$ cat src/rtl/core2wb_bridge.sv
// Aquila device-port to pipelined Wishbone B4 master bridge: one outstanding access,
// honours stall, terminates on ack/err; optional bus watchdog enabled by `WB_TIMEOUT_EN.
module core2wb_bridge #(
  parameter int XLEN           = 32,
  parameter int DW             = 32,
  parameter int AW             = 4,
  parameter int ADDR_LSB       = 2,
  parameter int TIMEOUT_CYCLES = 255
) (
  input  logic              clk_i,
  input  logic              rst_i,
  input  logic              S_DEVICE_strobe_i,
  input  logic [XLEN-1:0]   S_DEVICE_addr_i,
  input  logic              S_DEVICE_rw_i,
  input  logic [XLEN/8-1:0] S_DEVICE_byte_enable_i,
  input  logic [XLEN-1:0]   S_DEVICE_data_i,
  output logic              S_DEVICE_data_ready_o,
  output logic [XLEN-1:0]   S_DEVICE_data_o,
  output logic              bus_error_o,
  output logic              wb_cyc_o,
  output logic              wb_stb_o,
  output logic              wb_we_o,
  output logic [AW-1:0]     wb_addr_o,
  output logic [DW-1:0]     wb_data_o,
  output logic [DW/8-1:0]   wb_sel_o,
  input  logic              wb_stall_i,
  input  logic              wb_ack_i,
  input  logic              wb_err_i,
  input  logic [DW-1:0]     wb_data_i
);

  typedef enum logic [1:0] {S_IDLE, S_REQ, S_WAIT, S_RESP} state_t;

  if (DW != XLEN) begin : g_width_check
    $error("core2wb_bridge: DW must equal XLEN");
  end

  state_t state_q, state_d;
  logic   term;
  logic   timeout;
  logic   tmo_hit;
  logic   err_q;

  // Only the address slice reaches the bus; the rest is decoded upstream.
  logic unused_addr;
  assign unused_addr = ^S_DEVICE_addr_i;

`ifdef WB_TIMEOUT_EN
  logic [15:0] tmo_cnt_q;

  always_ff @(posedge clk_i or posedge rst_i) begin
    if (rst_i) begin
      tmo_cnt_q <= '0;
    end else if (state_q == S_REQ || state_q == S_WAIT) begin
      tmo_cnt_q <= tmo_cnt_q + 16'd1;
    end else begin
      tmo_cnt_q <= '0;
    end
  end

  // Counter reads N-1 during the N-th bus cycle, so cyc is held exactly TIMEOUT_CYCLES cycles.
  assign tmo_hit = (state_q == S_REQ || state_q == S_WAIT) &&
                   (tmo_cnt_q == 16'(TIMEOUT_CYCLES - 1));
`else
  assign tmo_hit = 1'b0;
`endif

  // NOTE: every always_comb output gets a default first so no path leaves it unassigned (no latch).
  always_comb begin
    state_d = state_q;
    term    = 1'b0;
    timeout = 1'b0;
    unique case (state_q)
      S_IDLE: if (S_DEVICE_strobe_i) state_d = S_REQ;
      S_REQ: begin
        if (!wb_stall_i) begin
          term    = wb_ack_i | wb_err_i;
          state_d = term ? S_RESP : S_WAIT;
        end
      end
      S_WAIT: begin
        term = wb_ack_i | wb_err_i;
        if (term) state_d = S_RESP;
      end
      S_RESP:  state_d = S_IDLE;
      default: state_d = S_IDLE;
    endcase
    if (tmo_hit && !term) begin
      timeout = 1'b1;
      state_d = S_RESP;
    end
  end

  // NOTE: sequential state uses non-blocking assignments so all registers update from pre-edge values.
  always_ff @(posedge clk_i or posedge rst_i) begin
    if (rst_i) state_q <= S_IDLE;
    else       state_q <= state_d;
  end

  // NOTE: every datapath register is reset because all outputs must read 0 during reset.
  always_ff @(posedge clk_i or posedge rst_i) begin
    if (rst_i) begin
      wb_we_o         <= 1'b0;
      wb_addr_o       <= '0;
      wb_data_o       <= '0;
      wb_sel_o        <= '0;
      S_DEVICE_data_o <= '0;
      err_q           <= 1'b0;
    end else begin
      if (state_q == S_IDLE && S_DEVICE_strobe_i) begin
        wb_we_o   <= S_DEVICE_rw_i;
        wb_addr_o <= S_DEVICE_addr_i[ADDR_LSB +: AW];
        wb_data_o <= S_DEVICE_data_i;
        wb_sel_o  <= S_DEVICE_byte_enable_i;
      end
      if (term) begin
        err_q           <= wb_err_i;
        S_DEVICE_data_o <= (wb_err_i || wb_we_o) ? '0 : wb_data_i;
      end else if (timeout) begin
        err_q           <= 1'b1;
        S_DEVICE_data_o <= '1;
      end
    end
  end

  // Bus controls decode straight from the state register so reset drops them immediately.
  assign wb_cyc_o              = (state_q == S_REQ) || (state_q == S_WAIT);
  assign wb_stb_o              = (state_q == S_REQ);
  assign S_DEVICE_data_ready_o = (state_q == S_RESP);
  assign bus_error_o           = (state_q == S_RESP) && err_q;

endmodule

$ cat config.mk
export PLATFORM = asap7
export DESIGN_NAME = core2wb_bridge
export DESIGN_NICKNAME = d
export VERILOG_FILES = /design/src/rtl/core2wb_bridge.sv
export SDC_FILE = /design/constraint.sdc
export NUM_CORES = 1
export LEC_CHECK = 0
export ABC_CLOCK_PERIOD_IN_PS = 240
export BUFFER_PORTS_ARGS = -buffer_cell BUFx3_ASAP7_75t_R
export CORE_AREA = 1 1 10.9 12.1
export CORNER = TC
export DETAILED_ROUTE_END_ITERATION = 10
export DIE_AREA = 0 0 11.9 13.1
export PLACE_DENSITY_LB_ADDON = 0.25
export SLEW_MARGIN = 30
export SYNTH_ARGS = -nofsm -noshare
export SYNTH_HDL_FRONTEND = slang
export SYNTH_SLANG_ARGS = --single-unit
export TNS_END_PERCENT = 5
$ cat constraint.sdc
# times in ps, capacitances in fF
create_clock -name clk_i -period 240 [get_ports clk_i]
set_input_delay 24 -clock clk_i [delete_from_list [all_inputs] [get_ports clk_i]]
set_output_delay 24 -clock clk_i [all_outputs]
set_load 5 [all_outputs]
# Word level (Yosys, flattened, before mapping)
# Index checks and enable logic that the tools add are counted.
# word_totals
mem_bits_rw,0
elab_cells,30
n_memories,0
latch_bits,0
mem_bits_ro,0
inputBits,107
register_bits,76
out_inout_bits,77
# classes
n_eq_ne,6
div,0
n_shift,0
n_reduce_logical,6
n_bitwise,1
add_sub_neg,0
order_cmp,0
n_mul,0
n_mux,10
# op_table
op,n
32-bit two-way mux,2
2-bit case mux with 4 select lines,1
2-bit two-way mux,3
"2-bit != test, second input constant",3
"2-bit == test, second input constant",2
1-bit two-way mux,3
3-bit AND reduction,1
"2-bit by 1-bit == test with 1-bit output, second input constant",1
1-bit logical AND,2
2-bit zero test,1
1-bit logical OR,2
1-bit case mux with 2 select lines,1
1-bit OR,1

# Depth between registers and ports, before layout
# Gate-level depths: netlist of the first run.
# depth
depth_word,4
mapped_depth,5
mapped_depth_nobuf,3

# Least setup slack after synthesis of the first run
# No wires, ideal clock.
# synth_path
path_type,register -> register
from,reg state_q[0]
to,reg S_DEVICE_data_o[15]
stages_incl_launch_ff,6
path_buffers,2
synth_period_minus_slack_ps,224.4
required_time_ps,221.1
path_slack_ps,15.6
setup_time_ps,18.9
t_arrival_ps,205.5
path_cell_list,DFFASRHQNx1 > BUFx6f > OAI21x1 > BUFx3 > AND5x1 > AO21x2
# synth_via
elab_chain_len,2
word_cells_on_any_way,3
classes_between,eq/ne (2); mux (1)
# synth_lines
element,line_no,text
"start, declared",38,"state_t state_q, state_d;"
"start signal, assigned",97,else state_q <= state_d;
2-bit == test / 2-bit by 1-bit == test with 1-bit output (equally long branches),73,unique case (state_q)
1-bit case mux with 2 select lines *,73,
"end signal, assigned",118,S_DEVICE_data_o <= (wb_err_i || wb_we_o) ? '0 : wb_data_i;
"end, declared",18,"output logic [XLEN-1:0] S_DEVICE_data_o,"
# Every way passes the cells marked *; elsewhere a longest branch is shown, timed or not.
# A chain may end at the register's enable or synchronous reset.

# Worst setup path after layout of the first run
# layout_path
from,reg state_q[1]
to,reg wb_sel_o[3]
# layout_via
elab_chain_len,2
# layout_lines
element,line_no,text
2-bit zero test,110,if (state_q == S_IDLE && S_DEVICE_strobe_i) begin
1-bit logical AND,110,
"end signal, assigned",114,wb_sel_o <= S_DEVICE_byte_enable_i;
"end, declared",25,"output logic [DW/8-1:0] wb_sel_o,"
# Every way passes these cells.

==> results of run 1 <==
per-stage QoR:
stage	std cells	instance area, µm²	worst slack [ps]	util (%)	TNS (ps)
6_report	781	81.4	-26.7	76.7	-474
5_1_grt	781	81.4	-17.5	76.7	-314
4_1_cts	781	80.7	-1.27	76.0	-1.27
3_5_place_dp	642	69.8	6.48	65.7	0
3_3_place_gp	642	69.8	10.5	65.7	0
2_1_floorplan	418	54.3	15.6	-	0
registers in the layout, summed over array words and instances, names as in the netlist:
name / cells
err_q: 1
S_DEVICE_data_o: 32
wb_we_o: 1
wb_sel_o: 4
state_q: 2
wb_data_o: 32
wb_addr_o: 4
power by group through the flow:
stage                     clock [mW]  sequential (mW)  combinational, mW
after floorplan                    0            0.659              0.819
after global placement             0            0.667               1.12
after detailed placement           0            0.669               1.13
after CTS                      0.261            0.654               1.18
after global routing           0.271            0.673               1.26
final                          0.257            0.663               1.21
per-layer routing:
metal  global-route usage (%)  up-vias
M6                          0        0
M1                          -     1737
M3                       21.3      333
M5                       4.91        2
M2                       20.9     2353
M7                          0        -
M4                       3.54      109
worst min-delay path, stage by stage:
cell and delay [ps]:
BUFx3 15, OR3x1 29, AND3x1 17
area by class of cell:
| class | instances | area [µm²] |
|---|---|---|
| tie cells | 76 | 3.32 |
| repair buffers | 292 | 24.5 |
| well taps | 80 | 2.33 |
| clock buffers | 16 | 1.87 |
| inverters | 79 | 3.50 |
| multi-input cells | 162 | 17.1 |
| fillers | 502 | 24.7 |
| flip-flops and latches | 76 | 28.8 |
worst min path at each step:
stage	slack, ps	cells past startpoint	end	start
floorplan	34	2	state_q[1]	wb_stall_i
global placement	35	2	wb_data_o[21]	rst_i
detailed placement	35	2	wb_data_o[21]	rst_i
CTS	7	3	state_q[0]	S_DEVICE_strobe_i
global route	6	3	state_q[0]	S_DEVICE_strobe_i
finish	9	3	state_q[0]	S_DEVICE_strobe_i
cells by family (layout without fill, tap and decap cells):
kind of cell           Yosys count  in the layout
AND/OR/NAND/NOR                 84             84
AO/OA/AOI/OAI                   77             77
other                            1             76
flip-flops                      76             76
XOR/XNOR                         1              1
buffers and inverters          104            387
layout by cell type, fill, tap and decap left out:
master	Yosys	final
OR3x1	3	3
INVx2	0	3
NOR2x1	1	1
BUFx10	0	1
AND3x1	2	2
OA22x2	1	1
BUFx8	0	3
OAI21x1	2	2
NAND3x1	1	1
AO21x1	3	3
AOI21x1	1	1
DFFASRHQNx1	76	76
OR2x2	1	1
BUFx2	11	124
NAND2x1	42	32
BUFx4f	2	2
TIEHIx1	1	76
BUFx6f	3	6
BUFx24	0	1
XOR2x2	1	1
INVx1	79	76
NAND2x2	1	11
AND5x1	32	32
BUFx4	0	9
AND2x2	1	1
AO21x2	29	29
OA21x2	41	41
BUFx3	9	162
what timing repair did:
item,CTS,global route
resized for setup,1,17
hold buffers,121,0
endpoints found under the setup margin,2,45
hold endpoints to repair,85,0
setup buffers,2,0
==> results.py, run 1 <==
metrics = {
    "run_status": {
        "status": "finished, violations left",
        "violations": "setup timing",
    },
    "critical_path": {
        "worst_path_largest_cell_delay_ps": 64,
        "rr_worst_depth": 4,
        "cp-start-kind": "flip-flop",
        "path_delay_family": "buffers and inverters",
        "crit_cells": 4,
        "timing.critical_path.from": "state_q[1]",
        "crit_type": "flip-flop to flip-flop",
        "crit_path_top_delay_cell": "DFFASRHQNx1",
        "reg2reg_slack_ps": -27,
        "worst-path-max-fanout": 82,
        "cp_num_buf_inv": 2,
        "required_ps": 283,
        "regToRegEndpoint": "wb_sel_o[3]",
        "arrival_ps": 310,
        "r2r_start": "state_q[1]",
        "crit_chain": "BUFx3 -> NAND3x1 -> BUFx24 -> OA21x2",
        "crit_path_end": "wb_sel_o[3]",
        "cp-end-kind": "flip-flop",
    },
    "timing": {
        "rsz0062_at_grt": "yes",
        "fmaxAchievable_mhz": 3750,
        "finalCritPeriodShare_pct": 111,
        "max-slew-margin-rel_pct": 47.6,
        "holdWs_ps": 8.84,
        "final-hold-violation-count": 0,
        "tightestPinTransition_ps": 168,
        "slew_violations": 0,
        "fin_ws_ps": -26.7,
        "finalSetupViolations": 32,
        "finalClockSkew_ps": 3.84,
        "min_period_ps": 267,
    },
    "die": {
        "core_area_um2": 106,
        "io_pins": 184,
        "die_x_um": 11.9,
        "die_area_um2": 156,
        "die_h_um": 13.1,
        "start_util_pct": 48.1,
        "rows": 40,
    },
    "drt": {
        "wl_per_cell_um": 1.65,
        "dr_wl_m4_um": 142,
        "vias": 4534,
        "dr.pass1.iters": 3,
        "drc": 0,
        "wl_m3_um": 641,
        "routed_wl_um": 1290,
        "final_antenna_net_count": 0,
        "dr.first_iter.drc_count": 126,
        "vias_per_cell": 5.81,
        "wl_m2_um": 402,
    },
    "logic_synthesis": {
        "synth-xor-area-share_pct": 0.314,
        "yosys.area.top_type_share_pct": 56.4,
        "synth_flop_cell": "DFFASRHQNx1",
        "yosys-top-cells-count": "79 x INVx1, 76 x DFFASRHQNx1, 42 x NAND2x1",
        "synth_fa_ha_area_share_pct": 0,
        "synth_compound_area_share_pct": 15.5,
        "yosys.area_share.simple_pct": 16.5,
        "synthDistinctLibCells": 23,
        "yosysMostFrequentCell": "INVx1",
        "synth-seq-cells": 76,
        "synth_cells": 343,
        "ys_warn_count": 1,
        "yosysTopAreaCell": "DFFASRHQNx1",
        "ys_seq_area_share_pct": 56.4,
        "synthArstFlopShare_pct": 100,
        "synthesis.area_um2": 51.0,
        "syn_area_per_cell_um2": 0.149,
        "synth_comb_area_leader": "simple AND/OR/NAND/NOR gates",
        "synthTopCellsByArea": "DFFASRHQNx1 56%, OA21x2 8.2%, AND5x1 7.3%",
    },
    "clocking": {
        "htreeDepth": 3,
        "path_clk_slew_ps": 22,
        "ctsRootBufferMaster": "BUFx4",
        "clk_path_buf_depth": 2,
        "tritoncts": "done",
        "clk_latency_ps": 62,
        "clock_sinks": 76,
        "cts_buffers": 9,
    },
    "pwr": {
        "power_frac_comb_pct": 56.8,
        "ir_drop_mv": 9.90,
        "p_total_mw": 2.13,
        "p_sw_share_pct": 41.2,
        "pwr-share-clk_pct": 12.1,
        "power_density_nw_per_um2": 26200,
        "pwr-share-seq_pct": 31.1,
        "power_switching_mw": 0.879,
        "internal_power_mw": 1.25,
        "leakage_nw": 65.0,
    },
    "finish": {
        "syn2layout_area_growth_pct": 59.5,
        "num_antenna_cells": 0,
        "fin_nets": 803,
        "drive_gt1_share_pct": 56.5,
    },
    "placed_design": {
        "dp_hpwl_um": 843,
        "io_buffers": 155,
        "gp_congestion": 0.547,
    },
    "grt": {
        "track_usage_pct": 10.3,
        "grt_max_degree": 83,
        "grt_first_pass_wirelength_um": 2040,
        "grt_pass1_vias": 4497,
        "grt_overflow": 0,
    },
    "worst_hold_path": {
        "min_path_type": "input port to flip-flop",
    },
    "run": {
        "maxCapViolations": 0,
    },
}
No activity file was read; power rests on OpenSTA's default activity.
==> inputs of run 2 (changes only) <==
MAX_ROUTING_LAYER = M5   (was not set)
==> results.py, run 2 (synthesized netlist as in run 1, its figures left out) <==
metrics = {
    "drt": {
        "vias": 4534,
        "wl_m3_um": 656,
        "dr.pass1.iters": 4,
        "wl_m2_um": 408,
        "drc": 0,
        "routed_wl_um": 1280,
        "dr.first_iter.drc_count": 147,
        "dr_wl_m4_um": 116,
        "vias_per_cell": 5.85,
        "wl_per_cell_um": 1.65,
        "final_antenna_net_count": 0,
    },
    "critical_path": {
        "cp-start-kind": "flip-flop",
        "cp-end-kind": "output pin",
        "r2r_start": "state_q[1]",
        "crit_type": "flip-flop to output pin",
        "required_ps": 216,
        "worst-path-max-fanout": 4,
        "arrival_ps": 221,
        "timing.critical_path.from": "state_q[1]",
    },
    "timing": {
        "fmaxAchievable_mhz": 4080,
        "tightestPinTransition_ps": 109,
        "holdWs_ps": 0.432,
        "final-hold-violation-count": 0,
        "min_period_ps": 245,
        "finalSetupViolations": 4,
        "max-slew-margin-rel_pct": 65.8,
        "slew_violations": 0,
        "finalCritPeriodShare_pct": 102,
        "finalClockSkew_ps": 3.27,
        "rsz0062_at_grt": "yes",
        "fin_ws_ps": -5.14,
    },
    "pwr": {
        "power_density_nw_per_um2": 25800,
        "ir_drop_mv": 9.16,
        "leakage_nw": 64.9,
    },
    "finish": {
        "fillers": 518,
        "fin_nets": 801,
        "drive_gt1_share_pct": 56.5,
        "syn2layout_area_growth_pct": 59.0,
        "top_regs": "S_DEVICE_data_o x32, wb_data_o x32",
        "regArea_um2": 28.8,
        "num_antenna_cells": 0,
        "mostFrequentLayoutCells": "164 x BUFx3, 120 x BUFx2, 77 x INVx1",
        "fin_util_pct": 76.5,
        "final_common_cell": "BUFx3",
        "multi_input_area_um2": 17.4,
    },
    "die": {
        "die_area_um2": 156,
        "rows": 40,
        "die_h_um": 13.1,
        "start_util_pct": 48.1,
        "io_pins": 184,
        "core_area_um2": 106,
        "die_x_um": 11.9,
    },
    "grt": {
        "grt_pass1_vias": 4368,
        "track_usage_pct": 13.1,
        "grt_first_pass_wirelength_um": 2010,
        "grt_max_degree": 83,
        "grt_overflow": 0,
    },
    "placed_design": {
        "gp_congestion": 0.576,
        "post-place-ws_ps": 1.16,
        "io_buffers": 155,
        "dp_hpwl_um": 819,
    },
    "run": {
        "maxCapViolations": 0,
    },
    "clocking": {
        "ctsRootBufferMaster": "BUFx4",
        "htreeDepth": 3,
        "clk_latency_ps": 61,
        "clk_path_buf_depth": 2,
        "path_clk_slew_ps": 21,
        "cts_buffers": 9,
        "tritoncts": "done",
        "clock_sinks": 76,
    },
    "run_status": {
        "violations": "setup timing",
        "status": "finished, violations left",
    },
    "worst_hold_path": {
        "min_path_type": "input port to asynchronous set/reset pin",
    },
}
[run 2: changes by cell type in the layout (fill, tap and decap cells not counted), moves of 2 or more]
cell     delta
BUFx2       -4
BUFx3       +2
BUFx6f      -2
NAND2x2     +3
NAND2x1     -3
INVx2       -2
BUFx8       -2
[run 2: path summary, 6_finish.rpt]
kind	endpoint	slack [ps]	cells after the start
setup / recovery	bus_error_o	-5	4
hold / removal	S_DEVICE_data_o[4]	0.4	4
setup reg to reg	wb_data_o[4]	-4	5
hold reg to reg	err_q	58	1
max in group asynchronous	wb_data_o[8]	195	4
min in group clk_i	state_q[1]	5	4
[run 2: worst max-delay path: stages (launching register included)]
cell	delay [ps]
DFFASRHQNx1	68
BUFx3	29
OR3x1	29
INVx1	9
BUFx3	23
[run 2: power by group]
part           internal, mW  total, mW  switching (mW)
Clock                0.0896      0.201           0.112
Combinational         0.558       1.23           0.669
Sequential            0.569      0.666          0.0975
Total                  1.22       2.10           0.879
[run 2: timing repair]
action | CTS | global route
endpoints found under the setup margin | 28 | 64
pin swaps | 1 | 2
endpoints found under the hold margin | 145 | 8
setup buffers | 3 | 0
gates resized for setup | 3 | 19
cloned | 0 | 1
hold buffers | 110 | 8
[run 2: layer usage]
metal / GRT usage (%) / share of wire [%]
M2: 20.3 / 32
M3: 21.1 / 51
M4: 3.30 / 9.1
M5: 4.61 / 7.6
M6: - / 0
M7: - / 0
[run 2: through the flow]
stage          setup TNS [ps]  cells  area, µm²  power [mW]
2_1_floorplan               0    418       54.3        1.48
6_report                -10.7    775       81.2        2.10
4_1_cts                 -9.05    766       79.3        2.05
5_1_grt                  -152    775       81.2        2.16
3_5_place_dp                0    641       69.7        1.80
3_3_place_gp                0    641       69.7        1.79
[run 2: area by class of cell]
class / instances / share of cell area [%]
tie cells: 76 / 4.09
clock buffers: 12 / 1.53
repair buffers: 290 / 30.3
inverters: 79 / 4.31
well taps: 80 / 2.87
flip-flops and latches: 76 / 35.5
multi-input cells: 162 / 21.4
==> inputs of run 3 (changes only) <==
--- a/config.mk
+++ b/config.mk
@@ -6,5 +6,5 @@
 export NUM_CORES = 1
 export LEC_CHECK = 0
-export ABC_CLOCK_PERIOD_IN_PS = 240
+export ABC_CLOCK_PERIOD_IN_PS = 234
 export BUFFER_PORTS_ARGS = -buffer_cell BUFx3_ASAP7_75t_R
 export CORE_AREA = 1 1 10.9 12.1
@@ -12,4 +12,5 @@
 export DETAILED_ROUTE_END_ITERATION = 10
 export DIE_AREA = 0 0 11.9 13.1
+export HOLD_SLACK_MARGIN = 5.0
 export MAX_ROUTING_LAYER = M5
 export PLACE_DENSITY_LB_ADDON = 0.25
==> constraint.sdc (replaced) <==
# times in ps, capacitances in fF
create_clock -name clk_i -period 234 [get_ports clk_i]
set_input_delay 46.8 -clock clk_i [delete_from_list [all_inputs] [get_ports clk_i]]
set_output_delay 46.8 -clock clk_i [all_outputs]
set_load 5 [all_outputs]
==> results.py, run 3 (synthesized netlist as in run 1, its figures left out) <==
metrics = {
    "clocking": {
        "clk_latency_ps": 62,
        "cts_buffers": 9,
        "clk_path_buf_depth": 2,
        "tritoncts": "done",
        "ctsRootBufferMaster": "BUFx4",
        "path_clk_slew_ps": 22,
        "clock_sinks": 76,
        "htreeDepth": 3,
    },
    "timing": {
        "final-hold-violation-count": 0,
        "fin_ws_ps": -33.5,
        "final.setup.tns_ps": -482,
        "tightestPinTransition_ps": 143,
        "holdWs_ps": 7.55,
        "fmaxAchievable_mhz": 3740,
        "max-slew-margin-rel_pct": 55.3,
        "finalSetupViolations": 38,
        "min_period_ps": 267,
        "rsz0062_at_grt": "yes",
        "finalClockSkew_ps": 3.53,
        "finalCritPeriodShare_pct": 114,
        "slew_violations": 0,
    },
    "grt": {
        "track_usage_pct": 12.3,
        "grt_first_pass_wirelength_um": 1880,
        "grt_overflow": 0,
        "grt_pass1_vias": 4099,
        "grt_max_degree": 77,
    },
    "finish": {
        "multi_input_area_um2": 16.5,
        "num_antenna_cells": 0,
        "fillers": 555,
        "final_common_cell": "BUFx3",
        "fin_nets": 725,
        "mostFrequentLayoutCells": "162 x BUFx3, 76 x DFFASRHQNx1, 76 x TIEHIx1, 76 x INVx1",
        "top_regs": "S_DEVICE_data_o x32, wb_data_o x32",
        "syn2layout_area_growth_pct": 47.7,
        "drive_gt1_share_pct": 49.4,
        "regArea_um2": 28.8,
    },
    "die": {
        "core_area_um2": 106,
        "die_area_um2": 156,
        "die_h_um": 13.1,
        "die_x_um": 11.9,
        "io_pins": 184,
        "rows": 40,
        "start_util_pct": 48.1,
    },
    "critical_path": {
        "cp-end-kind": "output pin",
        "rr_worst_depth": 7,
        "crit_type": "flip-flop to output pin",
        "reg2reg_slack_ps": -13,
        "r2r_start": "state_q[1]",
        "cp-start-kind": "flip-flop",
        "required_ps": 187,
        "arrival_ps": 221,
        "worst-path-max-fanout": 4,
        "regToRegEndpoint": "S_DEVICE_data_o[11]",
    },
    "worst_hold_path": {
        "min_path_type": "input port to flip-flop",
        "hp-start": "wb_stall_i",
        "holdPathStages": 3,
        "min_to": "state_q[1]",
    },
    "run_status": {
        "violations": "setup timing",
        "status": "finished, violations left",
    },
    "drt": {
        "final_antenna_net_count": 0,
        "dr.pass1.iters": 2,
        "vias": 4121,
        "routed_wl_um": 1180,
        "drc": 0,
        "vias_per_cell": 5.86,
        "dr.first_iter.drc_count": 69,
        "wl_per_cell_um": 1.67,
    },
    "pwr": {
        "ir_drop_mv": 11.0,
        "power_density_nw_per_um2": 28700,
        "leakage_nw": 59.6,
    },
    "run": {
        "maxCapViolations": 0,
    },
    "placed_design": {
        "io_buffers": 155,
        "gp_congestion": 0.553,
        "dp_hpwl_um": 838,
    },
}
==> run 3: changes by cell type in the layout (fill, tap and decap cells not counted), moves of 2 or more <==
cell,before,now
BUFx3,164,162
NAND2x2,14,1
BUFx6f,4,9
NAND2x1,29,42
INVx3,1,3
BUFx2,120,42
BUFx10,1,4
==> run 3: where the power goes <==
part / switching [mW] / total, mW / internal (mW)
Sequential: 0.0902 / 0.673 / 0.583
Clock: 0.131 / 0.275 / 0.144
Combinational: 0.667 / 1.22 / 0.550
==> run 3: final cells by class <==
type | count | area share [%]
clock inverters | 2 | 0.193
tie cells | 76 | 4.41
inverters | 79 | 4.66
multi-input cells | 162 | 21.9
flip-flops and latches | 76 | 38.2
well taps | 80 | 3.09
repair buffers | 214 | 25.1
clock buffers | 14 | 2.36
==> run 3: what timing repair did <==
| item | in CTS | in global routing |
|---|---|---|
| hold buffers | 41 | 0 |
| pin swaps | 29 | 3 |
| endpoints found under the hold margin | 41 | 0 |
| setup buffers | 3 | 0 |
| setup endpoints to repair | 23 | 38 |
| gates resized for setup | 14 | 1 |
==> run 3: critical path: stages, from the launching register on <==
cell	delay [ps]
DFFASRHQNx1	68
BUFx3	28
OR3x1	29
INVx1	9
BUFx3	23
==> run 3: worst max path at each step <==
stage	cells past startpoint	startpoint	end
final	4	state_q[1]	bus_error_o
after global routing	4	state_q[1]	bus_error_o
after CTS	4	state_q[1]	bus_error_o
after detailed placement	4	state_q[0]	wb_sel_o[2]
after global placement	4	state_q[0]	wb_addr_o[3]
after floorplan	5	state_q[0]	S_DEVICE_data_o[15]
==> run 3: through the flow <==
stage | std cells | power (mW) | area [µm²] | setup slack (ps) | utilization, %
after floorplan | 418 | 1.52 | 54.3 | 9.62 | -
after global placement | 643 | 1.84 | 69.7 | 0.276 | 65.7
after detailed placement | 643 | 1.85 | 69.7 | -1.80 | 65.7
after CTS | 703 | 2.17 | 75.3 | -35.7 | 70.9
after global routing | 703 | 2.24 | 75.4 | -43.1 | 71.0
final | 703 | 2.17 | 75.4 | -33.5 | 71.0
==> run 3: routing by layer <==
| layer | vias to the layer above | track usage [%] | wire length, µm |
|---|---|---|---|
| M1 | 1581 | - | - |
| M2 | 2150 | 20.7 | 412 |
| M3 | 276 | 18.0 | 553 |
| M4 | 114 | 2.44 | 107 |
| M5 | 0 | 5.64 | 102 |
| M6 | 0 | - | 0 |
| M7 | - | - | 0 |
